## config.mk

```make
export PLATFORM = ihp-sg13g2
export DESIGN_NAME = serial_subtractor
export DESIGN_NICKNAME = d
export VERILOG_FILES = /design/src/rtl/serial_subtractor.sv
export SDC_FILE = /design/constraint.sdc
export NUM_CORES = 1
export LEC_CHECK = 0
export BUFFER_PORTS_ARGS = -buffer_cell sg13g2_buf_2
export CAP_MARGIN = 20
export CORE_MARGIN = 20
export CORE_UTILIZATION = 48
export CTS_CLUSTER_DIAMETER = 40
export DETAILED_ROUTE_END_ITERATION = 10
export PLACE_DENSITY = 0.83
export RECOVER_POWER = 25
export SLEW_MARGIN = 20
export SYNTH_ARGS = -nofsm -noshare
export SYNTH_HDL_FRONTEND = slang
export SYNTH_SLANG_ARGS = --single-unit
```

## constraint.sdc

```tcl
create_clock -name clk -period 0.8 [get_ports clk]
set_input_delay 0.04 -clock clk [delete_from_list [all_inputs] [get_ports clk]]
set_output_delay 0.04 -clock clk [all_outputs]
set_load 0.02 [all_outputs]
```

## src/rtl/serial_subtractor.sv

```systemverilog
// serial_subtractor: bit-serial a - b, LSB first, one full-subtractor cell plus a borrow flop.
// Define SIGNED_OVF_EN to add the signed-overflow output.
module serial_subtractor #(
  parameter int WIDTH = 8
) (
  input  logic             clk,
  input  logic             rst,
  input  logic             start,
  input  logic [WIDTH-1:0] a,
  input  logic [WIDTH-1:0] b,
  output logic             busy,
  output logic             done,
  output logic [WIDTH-1:0] diff,
  output logic             borrow_out
`ifdef SIGNED_OVF_EN
  ,
  output logic             overflow
`endif
);
  localparam int CW = $clog2(WIDTH);
  typedef enum logic [1:0] {IDLE, SHIFT, DONE} state_t;
  state_t r_state, w_next;
  logic [WIDTH-1:0] r_a, r_b, r_diff;
  logic [CW-1:0] r_cnt;
  logic r_bor, r_borrow_out;
  logic w_ai, w_bi, w_d, w_bor_next, w_last, w_accept;
  assign w_ai       = r_a[0];
  assign w_bi       = r_b[0];
  assign w_d        = w_ai ^ w_bi ^ r_bor;
  assign w_bor_next = (~w_ai & w_bi) | (~(w_ai ^ w_bi) & r_bor);
  assign w_last     = r_cnt == CW'(WIDTH - 1);
  assign w_accept   = (r_state == IDLE) && start;
  assign busy       = r_state != IDLE;
  assign done       = r_state == DONE;
  assign diff       = r_diff;
  assign borrow_out = r_borrow_out;
  always_ff @(posedge clk or posedge rst) begin
    if (rst) r_state <= IDLE;
    else     r_state <= w_next;
  end
  always_comb begin
    w_next = r_state;
    w_next = (r_state == IDLE)  ? (start ? SHIFT : IDLE) :
             (r_state == SHIFT) ? (w_last ? DONE : SHIFT) : IDLE;
  end
  always_ff @(posedge clk or posedge rst) begin
    if (rst) begin
      r_a          <= '0;
      r_b          <= '0;
      r_diff       <= '0;
      r_cnt        <= '0;
      r_bor        <= 1'b0;
      r_borrow_out <= 1'b0;
    end else if (w_accept) begin
      r_a   <= a;
      r_b   <= b;
      r_bor <= 1'b0;
      r_cnt <= '0;
    end else if (r_state == SHIFT) begin
      r_a    <= r_a >> 1;
      r_b    <= r_b >> 1;
      r_bor  <= w_bor_next;
      r_diff <= {w_d, r_diff[WIDTH-1:1]};
      r_cnt  <= r_cnt + 1'b1;
      if (w_last) r_borrow_out <= w_bor_next;
    end
  end
`ifdef SIGNED_OVF_EN
  // On the last bit the shift registers expose the captured operand MSBs and w_d is the result MSB.
  logic r_ovf;
  assign overflow = r_ovf;
  always_ff @(posedge clk or posedge rst) begin
    if (rst)                             r_ovf <= 1'b0;
    else if (r_state == SHIFT && w_last) r_ovf <= (w_ai != w_bi) && (w_d != w_ai);
  end
`endif
endmodule

```

## ihp-sg13g2_excerpts/config.mk

```make
# Some lines of ihp-sg13g2/config.mk
# The design's config.mk overrides what is set with ?=.
export DONT_USE_CELLS += \
sg13g2_lgcp_1 \
sg13g2_sighold \
sg13g2_slgcp_1 \
sg13g2_dfrbp_2
export IO_PLACER_V ?= Metal2
export IO_PLACER_H ?= Metal3
export MIN_ROUTING_LAYER    ?= Metal2
export MAX_ROUTING_LAYER    ?= Metal5
```

## ihp-sg13g2_excerpts/tech.lef

```lef
# Some lines of ihp-sg13g2/lef/sg13g2_tech.lef
LAYER Metal1
  TYPE ROUTING ;
  DIRECTION HORIZONTAL ;
  PITCH 0.42 ;
  WIDTH 0.16 ;
END Metal1
LAYER Metal2
  TYPE ROUTING ;
  DIRECTION VERTICAL ;
  PITCH 0.48 ;
  WIDTH 0.20 ;
END Metal2
LAYER Metal3
  TYPE ROUTING ;
  DIRECTION HORIZONTAL ;
  PITCH 0.42 ;
  WIDTH 0.20 ;
END Metal3
LAYER Metal4
  TYPE ROUTING ;
  DIRECTION VERTICAL ;
  PITCH 0.48 ;
  WIDTH 0.20 ;
END Metal4
LAYER Metal5
  TYPE ROUTING ;
  DIRECTION HORIZONTAL ;
  PITCH 0.42 ;
  WIDTH 0.20 ;
END Metal5
# Some lines of ihp-sg13g2/lef/sg13g2_stdcell.lef
SITE CoreSite
  CLASS CORE ;
  SIZE 0.48 BY 3.78 ;
END CoreSite
```

## ihp-sg13g2_excerpts/setRC.tcl

```tcl
# Some lines of ihp-sg13g2/setRC.tcl
# kohm/um and pF/um, for estimates until the routed wires are extracted.
set_layer_rc -layer Metal2 -resistance 2.53519E-03 -capacitance 1.69121E-04
set_layer_rc -layer Metal3 -resistance 1.54329E-03 -capacitance 1.82832E-04
set_layer_rc -layer Metal4 -resistance 6.31424E-04 -capacitance 1.66454E-04
set_layer_rc -layer Metal5 -resistance 6.84051E-04 -capacitance 8.57431E-05
set_wire_rc -signal -resistance 2.07259E-03 -capacitance 1.73072E-04
set_wire_rc -clock -resistance 2.48603E-03 -capacitance 1.44812E-04
```

## ihp-sg13g2_excerpts/cells.lib

```liberty
/* Excerpt of the cell library that the flow read, with its values unchanged. It holds, for a
   selection of cell families, the type with the most total area after synthesis of the first run.
   Some cells of the worst setup path after synthesis of the first run are included. Delay tables
   are given for some arcs of that path, cut to the rows and columns near its slews and loads. Where
   several tables fit an arc's edges, the slowest sets its delay; tables that set no delay on this
   path are left out. Other cells, attributes and tables are omitted. */
/* ihp-sg13g2/lib/sg13g2_stdcell_typ_1p20V_25C.lib */
library (sg13g2_stdcell_typ_1p20V_25C) {
  delay_model : table_lookup;
  capacitive_load_unit (1,pf);
  leakage_power_unit : "1pW";
  time_unit : "1ns";
  voltage_unit : "1V";
  nom_temperature : 25;
  nom_voltage : 1.2;
  operating_conditions (sg13g2_stdcell_typ_1p20V_25C) {
    process : 1;
    temperature : 25;
    voltage : 1.2;
  }
  lu_table_template (TIMING_DELAY_7x7ds1) {
    variable_1 : input_net_transition;
    variable_2 : total_output_net_capacitance;
  }
  cell (sg13g2_a22oi_1) {
    area : 10.8486;
    cell_leakage_power : 138.865;
    pin (Y) {
      direction : "output";
      function : "!((A1*A2)+(B1*B2))";
      max_capacitance : 0.3;
    }
    pin (A1) {
      direction : "input";
      capacitance : 0.00310361;
    }
    pin (A2) {
      direction : "input";
      capacitance : 0.00309569;
    }
    pin (B1) {
      direction : "input";
      capacitance : 0.00303787;
    }
    pin (B2) {
      direction : "input";
      capacitance : 0.00301539;
    }
  }
  cell (sg13g2_buf_8) {
    area : 23.5872;
    pin (X) {
      direction : "output";
      function : "A";
      max_capacitance : 2.4;
      timing () {
        related_pin : "A";
        timing_sense : positive_unate;
        timing_type : combinational;
        cell_rise (TIMING_DELAY_7x7ds1) {
          index_1 ("0.0966, 0.174");
          index_2 ("0.001, 0.1872");
          values ( \
            "0.0936785, 0.167695", \
            "0.118276, 0.194256" \
          );
        }
      }
    }
    pin (A) {
      direction : "input";
      capacitance : 0.00856578;
    }
  }
  cell (sg13g2_dfrbpq_1) {
    area : 48.9888;
    cell_leakage_power : 510.516;
    pin (Q) {
      direction : "output";
      function : "IQ";
      max_capacitance : 0.3;
      timing () {
        related_pin : "CLK";
        timing_sense : non_unate;
        timing_type : rising_edge;
        cell_fall (TIMING_DELAY_7x7ds1) {
          index_1 ("0.0186, 0.0966");
          index_2 ("0.001, 0.0234");
          values ( \
            "0.154285, 0.209118", \
            "0.191894, 0.246853" \
          );
        }
      }
    }
    pin (CLK) {
      direction : "input";
      capacitance : 0.00276968;
    }
    pin (D) {
      direction : "input";
      capacitance : 0.00141962;
    }
    pin (RESET_B) {
      direction : "input";
      capacitance : 0.00508666;
    }
    ff (IQ,IQN) {
      clear : "RESET_B'";
      clocked_on : "CLK";
      next_state : "D";
    }
  }
  cell (sg13g2_mux2_1) {
    area : 18.144;
    cell_leakage_power : 246.339;
    pin (X) {
      direction : "output";
      function : "(!S*A0)+(S*A1)";
      max_capacitance : 0.3;
    }
    pin (A0) {
      direction : "input";
      capacitance : 0.00278055;
    }
    pin (A1) {
      direction : "input";
      capacitance : 0.00288461;
    }
    pin (S) {
      direction : "input";
      capacitance : 0.00505031;
    }
  }
  cell (sg13g2_nand2_1) {
    area : 7.2576;
    cell_leakage_power : 81.2456;
    pin (Y) {
      direction : "output";
      function : "!(A*B)";
      max_capacitance : 0.3;
      timing () {
        related_pin : "B";
        timing_sense : negative_unate;
        timing_type : combinational;
        cell_fall (TIMING_DELAY_7x7ds1) {
          index_1 ("0.0186, 0.0966");
          index_2 ("0.001, 0.0234, 0.039");
          values ( \
            "0.0350609, 0.128175, 0.191859", \
            "0.0596944, 0.16506, 0.229528" \
          );
        }
      }
    }
    pin (A) {
      direction : "input";
      capacitance : 0.00288593;
    }
    pin (B) {
      direction : "input";
      capacitance : 0.00297812;
    }
  }
  cell (sg13g2_o21ai_1) {
    area : 9.072;
    pin (Y) {
      direction : "output";
      function : "!((A1+A2)*B1)";
      max_capacitance : 0.3;
      timing () {
        related_pin : "B1";
        timing_sense : negative_unate;
        timing_type : combinational;
        when : "(!A1 * A2)";
        cell_rise (TIMING_DELAY_7x7ds1) {
          index_1 ("0.0186, 0.0966");
          index_2 ("0.001, 0.0234, 0.039");
          values ( \
            "0.0262113, 0.103863, 0.156151", \
            "0.049992, 0.147256, 0.200681" \
          );
        }
      }
    }
    pin (A1) {
      direction : "input";
      capacitance : 0.00337155;
    }
    pin (A2) {
      direction : "input";
      capacitance : 0.0033406;
    }
    pin (B1) {
      direction : "input";
      capacitance : 0.00320963;
    }
  }
}
```

; ---- The excerpt's cells in the synthesized netlist of the first run
[synth_cell_usage]
columns = cell_type, n, total_area_um2
row1 = dfrbpq_1, 31, 1518.7
row2 = nand2_1, 33, 239.5
row3 = a22oi_1, 14, 151.9
row4 = mux2_1, 8, 145.2
row5 = buf_8, 4, 94.3
row6 = o21ai_1, 8, 72.6
row7 = other types (14), 25, 246.8
row8 = all cells, 123, 2468.9

; ---- Slew, load and delay along the worst setup path after synthesis of the first run
; Ideal clock, no wire load.
[synth_path_start]
kind = register -> register
launch_clk_at_ns = 0.0000
[synth_path_arcs]
columns = cell_type, pins, edges, input_transition_ns, fanout, output_load_pF, cell_delay_ns
row1 = dfrbpq_1, CLK to Q, rise to fall, 0.0000, 5, 0.0169, 0.1841
row2 = or2_1, A to X, fall to fall, 0.0600, 2, 0.0255, 0.1781
row3 = nor2_2, B to Y, fall to rise, 0.0928, 2, 0.0174, 0.1100
row4 = buf_8, A to X, rise to rise, 0.0979, 10, 0.0343, 0.1073
row5 = nand2_1, B to Y, rise to fall, 0.0338, 1, 0.0031, 0.0489
row6 = o21ai_1, B1 to Y, fall to rise, 0.0316, 1, 0.0014, 0.0317
[synth_path_end]
arrival_time_ns = 0.6601
required_ns = 0.6733
slack_ns = 0.0132

==> impl_summary.md, run 1 <==
Run status
The flow ran to the end, but the final reports show violations. The final reports fail on negative setup slack.

Detailed routing
The post-detailed-route wirelength per cell is 24.81 microns. Detailed routing inserted a total of 1052 vias. The detailed-route vias per instance is 5.910. The routed wire length is 4416 microns.

The DRC violation total after the first TritonRoute iteration is 54. For this run, design rule violations remaining after detail routing come to 0. The number of optimization iterations in the first detailed-route pass is 4.

The remaining number of nets flagged by the antenna check after routing is 0.

Clock network
The number of buffers created by CTS is 9. The clock-pin slew reported for the worst setup and hold paths after clock tree synthesis is 0.04 ns. The clock sink count is 31. The clock latency of the later-clocked register in the worst-skew pair is 0.21 ns. TritonCTS built the clock tree.

No sink is reached through more buffers than the 2 on the longest clock path. The cell sitting at the root of the clock tree is a sg13g2_buf_4. The clock tree synthesis step divided the H-tree into 3 levels.

Timing
The number of slew-limit violations in the final report is 0. The post-route minimum period is 0.8293 ns. The final hold violation count is 0. The final worst-path setup slack is -0.02934 ns.

Based on the critical path, the design can be clocked at up to 1206 MHz. The worst clock skew on the final layout is 0.003503 ns. The number of failing setup endpoints in the final timing report is 7. The max-fanout violation count is 0. Of the available clock period, the critical path in the final layout requires 103.7%.

At the pin with the least slew margin, the transition time is 0.2161 ns. The minimum hold slack is 0.01846 ns. The relative slew slack is 91.38%. Setup repair after global routing could not meet its margin everywhere.

Logic synthesis
Summed over its instances, the top area cell type makes up 61.51% of the synthesized netlist area. Ranked by total cell area, the synthesized netlist is headed by sg13g2_dfrbpq_1 62%, sg13g2_nand2_1 9.7%, sg13g2_a22oi_1 6.2%. After synthesis the cells add up to 2469 sq um.

The most frequent cell after synthesis is sg13g2_nand2_1. Of all cell types, the one taking the most synthesized area is sg13g2_dfrbpq_1. The sequential fraction of the synthesis area is 61.51%. For this run, the number of Yosys warnings is 1. The commonest cells after synthesis are 33 x sg13g2_nand2_1, 31 x sg13g2_dfrbpq_1, 14 x sg13g2_a22oi_1. The primary flip-flop cell chosen by synthesis mapping is sg13g2_dfrbpq_1. Synthesis handed over a netlist of 123 instances. The total nets after synthesis is 142.

Counting distinct cell types in the post-synthesis netlist gives 20. The average cell area after synthesis is 20.08 sq um. Synthesis inferred 31 register bits.

Placement
In this run the cell area measured after placement is 2751 sq um. Routability-driven placement finished with a final weighted congestion of 0.5051. The pre-CTS setup slack is -0.02081 ns. The detailed placer's ending HPWL is 3350 microns. The number of placed instances, taps included, is 162. Buffers placed on the I/O ports in this run total 29.

Power and ir drop
In this run, the combinational gates consume 29.1% of the power. The power per cell area is 1886 nW/um^2. The switching share of total power is 24.56%. The total internal power is 4.312 mW. Summed over all nets, the switching power comes to 1.403 mW.

In this run the static leakage power is 134.5 nW. The part of the total power dissipated in sequential elements is 57.6%. The worst voltage drop across the vdd grid is 0.01584 V.

The clock network is responsible for 13.3% of the overall power.

Critical path
STA classifies the critical path endpoint as a flip-flop. The worst reg-to-reg path cell count is 5. In this design, the stage delay of the slowest critical-path cell is 0.20 ns. For this design, the slowest cell found on the critical path is sg13g2_dfrbpq_2. The arrival time reported for the critical path endpoint is 0.92 ns. Along the worst path, the maximum fanout reaches 4.

Data on the critical path is required at its endpoint by 0.89 ns. The worst setup path is launched from a flip-flop. The start-to-end type of the worst setup path is reg -> reg.

Walking the worst path, the cells encountered are or2_1 -> nor2_2 -> buf_1 -> a22oi_1 -> nand2_1.

Floorplan
For this floorplan the total number of well-tap instances is 0. The overall die area is 12480 sq um. The area of the core is 4866 sq um. The die boundary height is 111.7 microns. The number of standard-cell rows in the floorplan is 18. The overall die width is 111.7 microns. In this run the count of I/O pins placed on the die edge is 30. The initial core utilization is 50.75%.

Cells and area
The post-synthesis to final-layout area growth is 22.70%. The share of final-layout standard cells stronger than drive strength 1 is 31.46%. Excluding fillers, the count of instances in the completed layout stands at 178.

The summed area of non-filler cells in the final layout is 3030 sq um. The final core utilization is 62.27%. The number of nets in the layout is 198. The number of antenna diodes in the final layout is 0. The layout has 252 filler cells.

Worst hold path
The tightest min-delay check is of the in -> reg type. The worst hold path depth is 3.

GRT
The first global-routing pass estimated 6768 microns of wire. The via count of the first global-routing pass came to 1053. In the global route stage, overall resource usage came out at 5.100%. The number of antenna violations at the first check in global routing is 0. The maximum number of pins on one net before global-route repair is 9. The total congestion overflow is 0.

Job
The number of maximum-capacitance constraint violations is 0.
[area by class of cell]
| class | count | area (sq um) | share of cell area [%] |
|---|---|---|---|
| clock buffer | 9 | 130.6 | 4.311 |
| sequential | 31 | 1522 | 50.24 |
| timing repair buffer | 51 | 531.6 | 17.54 |
| multi-input combinational | 82 | 818.3 | 27.01 |
| inverter | 4 | 21.77 | 0.7186 |
| clock inverter | 1 | 5.443 | 0.1796 |
[layer usage]
| metal | wire, microns | GRT usage [%] | up-vias |
|---|---|---|---|
| Metal2 | 2326 | 13.11 | 483 |
| Metal3 | 2021 | 7.970 | 20 |
| Metal4 | 68 | 0 | 0 |
| Metal5 | 0 | 0 | - |
| Metal1 | - | - | 549 |
[state kept, by name (all words and copies together) (netlist names)]
| signal | flops |
|---|---|
| borrow_out | 1 |
| diff | 8 |
| r_a | 8 |
| r_b | 8 |
| r_bor | 1 |
| r_cnt | 3 |
| r_state | 2 |
[cells by family after synthesis]
family | share of synthesized area (%)
compound gates | 10.12
xor+xnor | 1.176
buf+inv | 5.659
flops | 61.51
mux | 5.879
simple gates | 15.65
[per-stage QoR]
stage                       TNS, ns  power [mW]
after global placement            0       4.727
after detailed placement    -0.1189       4.818
after CTS                 -0.005779       5.653
after global routing        -0.8983       5.990
after floorplan                   0       4.371
final                       -0.1166       5.715
[placed cells by master (no fill, tap or decap)]
cell type / n
sg13g2_or2_1: 1
sg13g2_nand2_2: 2
sg13g2_inv_1: 5
sg13g2_buf_2: 31
sg13g2_buf_4: 12
sg13g2_nand2b_1: 3
sg13g2_dlygate4sd3_1: 2
sg13g2_o21ai_1: 8
sg13g2_nor2_2: 3
sg13g2_nand3_1: 2
sg13g2_nor2_1: 2
sg13g2_a22oi_1: 14
sg13g2_xor2_1: 1
sg13g2_nand2b_2: 1
sg13g2_nor2b_1: 2
sg13g2_buf_1: 11
sg13g2_nand2_1: 31
sg13g2_nor2b_2: 1
sg13g2_buf_8: 4
sg13g2_mux2_1: 8
sg13g2_dfrbpq_1: 29
sg13g2_a21o_1: 2
sg13g2_dfrbpq_2: 2
sg13g2_xnor2_1: 1
[worst max-delay path, delay by kind of cell, from the launching register on]
family / cells / cell delay [ns]
AND/OR/NAND/NOR: 3 / 0.32
flip-flops: 1 / 0.20
buffers and inverters: 1 / 0.12
AO/OA/AOI/OAI: 1 / 0.08
[worst paths after layout]
check	start	to	slack, ns
max	r_state[1]	r_a[5]	-0.03
min	b[1]	r_b[1]	0.02
max reg2reg	r_state[1]	r_a[5]	-0.03
min reg2reg	r_a[4]	r_a[4]	0.29
max in group asynchronous	rst	diff[0]	0.36
min in group asynchronous	rst	r_state[1]	0.16
[repair_timing]
action / 4_1_cts / 5_1_grt
gates resized for setup: 6 / 9
hold buffers: 2 / 0
setup buffers: 1 / 4
setup endpoints to repair: 19 / 24
pin swaps: 1 / 8
hold endpoints to repair: 2 / 0
[power by group through the flow]
| stage | registers, mW | logic [mW] | clock network (mW) |
|---|---|---|---|
| final | 3.29 | 1.66 | 0.758 |
| after global routing | 3.35 | 1.81 | 0.832 |
| after CTS | 3.30 | 1.58 | 0.775 |
| after detailed placement | 3.31 | 1.51 | 0 |
| after global placement | 3.28 | 1.45 | 0 |
| after floorplan | 3.36 | 1.01 | 0 |
No activity file was read; power rests on OpenSTA's default activity.
==> inputs of run 2 (changes only) <==
CORE_ASPECT_RATIO = 0.9   (was default)
==> impl_summary.md, run 2 (same netlist as run 1, synthesis figures left out) <==
Cells and area
The count of filler cells inserted in the layout is 240 (-4.8%). The number of nets in the layout was 204 (+3.0%). The total inserted antenna cells is 0 (unchanged).

The most common cell after layout, fill and taps aside is sg13g2_buf_2. The final core utilization is 63.54% (+1.3 points). The filler-free cell count of the finished design came to 184 (+3.4%). The share of final-layout standard cells stronger than drive strength 1 is 33.70% (+2.2 points). In the layout the commonest cells are 37 x sg13g2_buf_2, 29 x sg13g2_nand2_1, 29 x sg13g2_dfrbpq_1. The post-synthesis to final-layout area growth is 24.61%. The summed area of non-filler cells in the final layout is 3077 sq um (+1.6%).

Placement
The pre-CTS setup slack is -0.02955 ns (-0.008739 ns). The port buffer count is 29 (unchanged). The routability congestion estimate is 0.5162 (+2.2%). The number of instances in the placed design is 165 (+1.9%). The detailed placer's ending HPWL was 3292 microns (-1.7%). The placed standard-cell area is 2800 sq um (+1.8%).

Clock network
The clock sink count is 31 (unchanged). The number of buffers created by CTS is 9 (unchanged). TritonCTS built the clock tree. The clock-pin slew reported for the worst setup and hold paths after clock tree synthesis is 0.04 ns (about the same). The buffer depth of the longest clock path is 2 (unchanged). The H-tree depth was 3 (unchanged).

The master cell of the clock root buffer is sg13g2_buf_4. The clock latency of the later-clocked register in the worst-skew pair came to 0.21 ns (about the same).

Timing
The minimum hold slack is 0.01071 ns (-0.007752 ns). The setup TNS is -0.2169 ns (-0.1003 ns). The post-route minimum period is 0.8319 ns (+0.002613 ns). The pin slew with the least headroom to its limit is 0.2407 ns (+0.02452 ns). The number of failing setup endpoints in the final timing report is 16 (+9).

The max-fanout violation count was 0 (unchanged). The final worst-path setup slack is -0.03195 ns (-0.002613 ns). The portion of the clock cycle consumed by the worst path in the final layout was 104.0% (+0.33 points). Setup repair after global routing could not meet its margin everywhere. The final hold violation count is 0 (unchanged). The highest attainable clock frequency is 1202 MHz (-0.31%).

The relative slew slack is 90.40% (-0.98 points). The number of slew-limit violations in the final report is 0 (unchanged). The worst clock skew on the final layout was 0.003986 ns (+0.0004830 ns).

Power and ir drop
The total internal power is 4.329 mW (+0.41%). The static leakage was 132.6 nW (-1.4%). The combinational cell fraction of total power came to 29.5% (+0.4 points). The part of the total power dissipated in sequential elements is 57.2% (-0.4 points). The share of power burned in the clock network is 13.4% (about the same).

The power consumption was 5.750 mW (+0.62%). The switching share of total power came to 24.71% (+0.15 points). The power per cell area was 1869 nW/um^2 (-0.92%).

The net switching power was 1.421 mW (+1.2%). The worst voltage drop across the vdd grid was 0.01012 V (-36%).

GRT
The number of antenna violations at the first check in global routing is 0 (unchanged). The first-pass GRT wire length is 7135 microns (+5.4%). The maximum number of pins on one net before global-route repair came to 9 (unchanged).

The total global routing track utilization is 5.205% (+0.10 points). The total congestion overflow is 0 (unchanged). The via count of the first global-routing pass is 1156 (+9.8%).

Floorplan
The tapcell count is 0 (unchanged). The I/O pin total is 30 (unchanged). The overall die area is 12490 sq um (about the same).

The number of standard-cell rows in the floorplan is 17 (-1). The overall die width was 115.6 microns (+3.5%). The initial core utilization is 50.99% (+0.25 points). The die boundary height is 108.0 microns (-3.3%).

The area of the core is 4843 sq um (-0.48%).

Critical path
The largest stage delay on the critical path came to 0.20 ns (about the same). The arrival time reported for the critical path endpoint came to 0.93 ns (about the same). The peak fanout along the critical path is 5 (+1). The number of buffers and inverters on the critical path was 1 (unchanged). STA classifies the critical path startpoint as a flip-flop. The critical path's slowest cell is sg13g2_dfrbpq_2.

Walking the worst path, the cells encountered are or2_1 -> nor2_2 -> buf_2 -> a22oi_1 -> nand2_1. The kind of cell with the highest combined delay along the critical path is simple AND/OR/NAND/NOR gates. The data required time of the critical path is 0.90 ns (about the same).

STA classifies the critical path endpoint as a flip-flop. The setup path with the least slack is of type reg -> reg.

Run status
The flow ran to the end, but the final reports show violations. The final reports fail on negative setup slack.

Detailed routing
The total number of vias is 1049 (-0.29%). The post-route Metal2 wirelength is 2386 microns (+2.6%). The wire length on Metal4 came to 70 microns (+2.9%). The detailed-routed wire length on Metal3 came to 1913 microns (-5.3%). The post-detailed-route wirelength per cell is 23.75 microns (-4.3%). The DRC violation total after the first TritonRoute iteration came to 35 (-35%). The routed wire length was 4370 microns (-1.0%). The remaining number of nets flagged by the antenna check after routing is 0 (unchanged). The detailed-route vias per instance is 5.701 (-3.5%). The number of optimization iterations in the first detailed-route pass is 4 (unchanged). The remaining routing DRC violations is 0 (unchanged).

Job
The number of maximum-capacitance constraint violations came to 0 (unchanged).

Worst hold path
The class of the tightest hold or removal check is in -> reg.
-- run 2: metal layers --
layer / track usage (%) / up-vias / share of wire, %
Metal1: - / 565 / -
Metal5: 0 / - / 0
Metal2: 13.08 / 472 / 55
Metal4: 0 / 0 / 1.6
Metal3: 8.333 / 12 / 44
-- run 2: worst paths after layout --
kind | startpoint | endpoint | slack, ns | depth (start not counted)
worst max-delay path | r_state[0] | r_a[1] | -0.03 | 5
worst min-delay path | b[3] | r_b[3] | 0.01 | 3
worst max register to register | r_state[0] | r_a[1] | -0.03 | 5
worst min register to register | r_b[3] | r_b[3] | 0.29 | 2
max in group asynchronous | rst | r_a[5] | 0.36 | 3
min in group asynchronous | rst | diff[7] | 0.13 | 2
-- run 2: worst reg2reg max path, stage delays in order (launching register included) --
cell,delay [ns]
sg13g2_dfrbpq_2,0.20
sg13g2_or2_1,0.12
sg13g2_nor2_2,0.14
sg13g2_buf_2,0.14
sg13g2_a22oi_1,0.07
sg13g2_nand2_1,0.05
-- run 2: layout make-up --
type                    count  area, sq um  area share (%)
clock buffers               9        130.6           4.245
inverters                   4        21.77          0.7075
repair buffers             57        571.5           18.57
flip-flops and latches     31         1522           49.47
multi-input cells          82        825.6           26.83
clock inverters             1        5.443          0.1769
-- run 2: power by group through the flow --
| stage | clock, mW | combinational [mW] | sequential, mW |
|---|---|---|---|
| floorplan | 0 | 1.01 | 3.36 |
| global placement | 0 | 1.49 | 3.27 |
| detailed placement | 0 | 1.54 | 3.30 |
| CTS | 0.784 | 1.62 | 3.28 |
| global route | 0.850 | 1.85 | 3.35 |
| finish | 0.768 | 1.70 | 3.29 |
-- run 2: timing repair --
action	in CTS	in global routing
gates resized for setup	6	7
setup endpoints to repair	24	27
endpoints found under the hold margin	2	0
setup buffers	3	4
pin swaps	2	10
hold buffers	2	0
==> inputs of run 3 (changes only) <==
BUFFER_PORTS_ARGS = -buffer_cell sg13g2_buf_1   (was -buffer_cell sg13g2_buf_2)
==> impl_summary.md, run 3 (same netlist as run 1, synthesis figures left out) <==
Floorplan
The number of standard-cell rows in the floorplan is 17 (unchanged). The I/O pin total is 30 (unchanged). The initial core utilization is 50.99% (unchanged). The overall die width is 115.6 microns (unchanged).

The overall die area is 12490 sq um (unchanged). The tapcell count is 0 (unchanged). The area of the core came to 4843 sq um (unchanged).

The die boundary height was 108.0 microns (unchanged).

Timing
The pin slew with the least headroom to its limit is 0.2351 ns (-0.005553 ns). The setup TNS came to -0.3546 ns (-0.1377 ns). The portion of the clock cycle consumed by the worst path in the final layout is 105.4% (+1.4 points). The highest attainable clock frequency was 1186 MHz (-1.4%). The final hold violation count is 0 (unchanged).

The worst clock skew on the final layout is 0.004443 ns (+0.0004573 ns). The post-route minimum period was 0.8434 ns (+0.01146 ns). The max-fanout violation count was 0 (unchanged). The number of failing setup endpoints in the final timing report was 17 (+1). The number of slew-limit violations in the final report is 0 (unchanged). Setup repair after global routing could not meet its margin everywhere. The relative slew slack came to 90.62% (+0.22 points). The minimum hold slack is 0.008735 ns (-0.001971 ns). The final worst-path setup slack is -0.04341 ns (-0.01146 ns).

Critical path
The peak fanout along the critical path is 4 (-1). The startpoint of the lowest-slack register-to-register path is r_state[0]. The number of buffers and inverters on the critical path is 4 (+3). The sort of element at the end of the critical path is a flip-flop. The cell repeated most along the worst path is sg13g2_o21ai_1. Tracing the worst setup path back leads to its startpoint at r_state[0].

The setup path with the least slack is of type reg -> reg. The family of cells with the greatest summed delay on the critical path is buffers and inverters. The largest stage delay on the critical path is 0.19 ns (about the same). STA classifies the critical path startpoint as a flip-flop. The signal on the critical path passes through buf_2 -> o21ai_1 -> buf_2 -> buf_1 -> buf_1 -> o21ai_1 -> o21ai_1. The largest individual stage delay along the critical path comes from the cell sg13g2_dfrbpq_2. The data required time of the critical path is 0.89 ns (about the same). The arrival time reported for the critical path endpoint was 0.94 ns (about the same).

Clock network
The H-tree depth is 3 (unchanged). The clock tree from TritonCTS is done. The root buffer cell chosen for the clock tree is sg13g2_buf_4. The clock latency of the later-clocked register in the worst-skew pair is 0.22 ns (about the same). The clock-pin slew reported for the worst setup and hold paths after clock tree synthesis came to 0.04 ns (about the same). The number of buffers created by CTS is 9 (unchanged). The clock sink count is 31 (unchanged). The buffer depth of the longest clock path is 2 (unchanged).

Placement
The port buffer count is 29 (unchanged). The pre-CTS setup slack is -0.1305 ns (-0.1009 ns). The detailed placer's ending HPWL is 3311 microns (+0.59%). The routability congestion estimate is 0.5167 (about the same).

Cells and area
The area taken by flip-flops and latches was 1522 sq um (unchanged). The most common cell after layout, fill and taps aside is sg13g2_buf_1. The area growth from synthesis to layout is 23.22%. The combined area of the multi-input logic cells is 825.6 sq um (unchanged). The share of final-layout standard cells stronger than drive strength 1 is 18.38% (-15 points). The total inserted antenna cells was 0 (unchanged). The count of filler cells inserted in the layout is 245 (+2.1%). The library cells used most frequently in the layout, excluding fill and tap cells, are 41 x sg13g2_buf_1, 30 x sg13g2_nand2_1, 29 x sg13g2_dfrbpq_1. The final core utilization is 62.83% (-0.71 points). The number of nets in the layout was 205 (+0.49%).

Worst hold path
The startpoint of the most critical hold path is a[0]. The class of the tightest hold or removal check is in -> reg.

Detailed routing
The number of optimization iterations in the first detailed-route pass is 4 (unchanged). The routed wire length came to 4622 microns (+5.8%). The post-route Metal2 wirelength is 2686 microns (+13%). The wire length on Metal4 was 52 microns (-26%).

In this run the top signal layer used is Metal4. The detailed-route vias per instance is 5.735 (+0.60%). The post-detailed-route wirelength per cell is 24.98 microns (+5.2%). The detailed-routed wire length on Metal3 is 1883 microns (-1.6%). The DRC violation total after the first TritonRoute iteration was 64 (+83%). The total number of vias came to 1061 (+1.1%). The remaining routing DRC violations is 0 (unchanged). The remaining number of nets flagged by the antenna check after routing is 0 (unchanged).

Job
The number of maximum-capacitance constraint violations is 0 (unchanged).

GRT
The total global routing track utilization was 5.462% (+0.26 points). The number of antenna violations at the first check in global routing is 0 (unchanged). The total congestion overflow is 0 (unchanged). The maximum number of pins on one net before global-route repair is 9 (unchanged). The first-pass GRT wire length is 7329 microns (+2.7%).

The via count of the first global-routing pass is 1101 (-4.8%).

Power and ir drop
The static leakage came to 132.4 nW (-0.13%). The worst voltage drop across the vdd grid is 0.01051 V (+3.8%). The power per cell area is 1873 nW/um^2 (+0.21%).

Run status
The run finished, with violations left. The final reports fail on negative setup slack.
==> run 3: layout make-up <==
class,instances,area share (%)
clock buffers,9,4.293
clock inverters,1,0.1789
inverters,4,0.7156
multi-input cells,82,27.13
flip-flops and latches,31,50.03
repair buffers,58,17.65
==> run 3: report_power, final <==
group	total (mW)	internal, mW	switching [mW]
logic	1.65	0.836	0.809
registers	3.29	3.02	0.265
clock network	0.766	0.414	0.352
total	5.70	4.27	1.43
==> run 3: path summary, 6_finish.rpt <==
path                                    to  cells after the start  slack [ns]
worst max-delay path              r_cnt[1]                      7       -0.04
worst min-delay path                r_a[0]                      3       0.009
worst max register to register    r_cnt[1]                      7       -0.04
worst min register to register      r_b[6]                      2        0.29
max in group asynchronous       r_state[1]                      4        0.25
min in group asynchronous          diff[6]                      2        0.15
==> run 3: metrics by stage <==
step                power [mW]  cells  area [sq um]
global route             6.003    185          3043
CTS                      5.655    180          2990
global placement         4.644    162          2725
floorplan                4.371    123          2469
finish                   5.698    185          3043
detailed placement       4.742    162          2725
==> run 3: repair_timing <==
item,in CTS,in global routing
setup buffers,6,4
endpoints found under the hold margin,2,1
resized for setup,12,5
hold buffers,2,1
setup endpoints to repair,26,29
pin swaps,6,2
==> run 3: worst register-to-register path, stage by stage (launching register included) <==
cell and delay, ns:
sg13g2_dfrbpq_2 0.19, sg13g2_buf_2 0.08, sg13g2_o21ai_1 0.08, sg13g2_buf_2 0.11, sg13g2_buf_1 0.08, sg13g2_buf_1 0.07, sg13g2_o21ai_1 0.06, sg13g2_o21ai_1 0.04
==> run 3: per-layer routing <==
layer   GRT usage, %  vias to the layer above
Metal3         8.082                       10
Metal4             0                        0
Metal5             0                        -
Metal2         14.62                      489
Metal1             -                      562
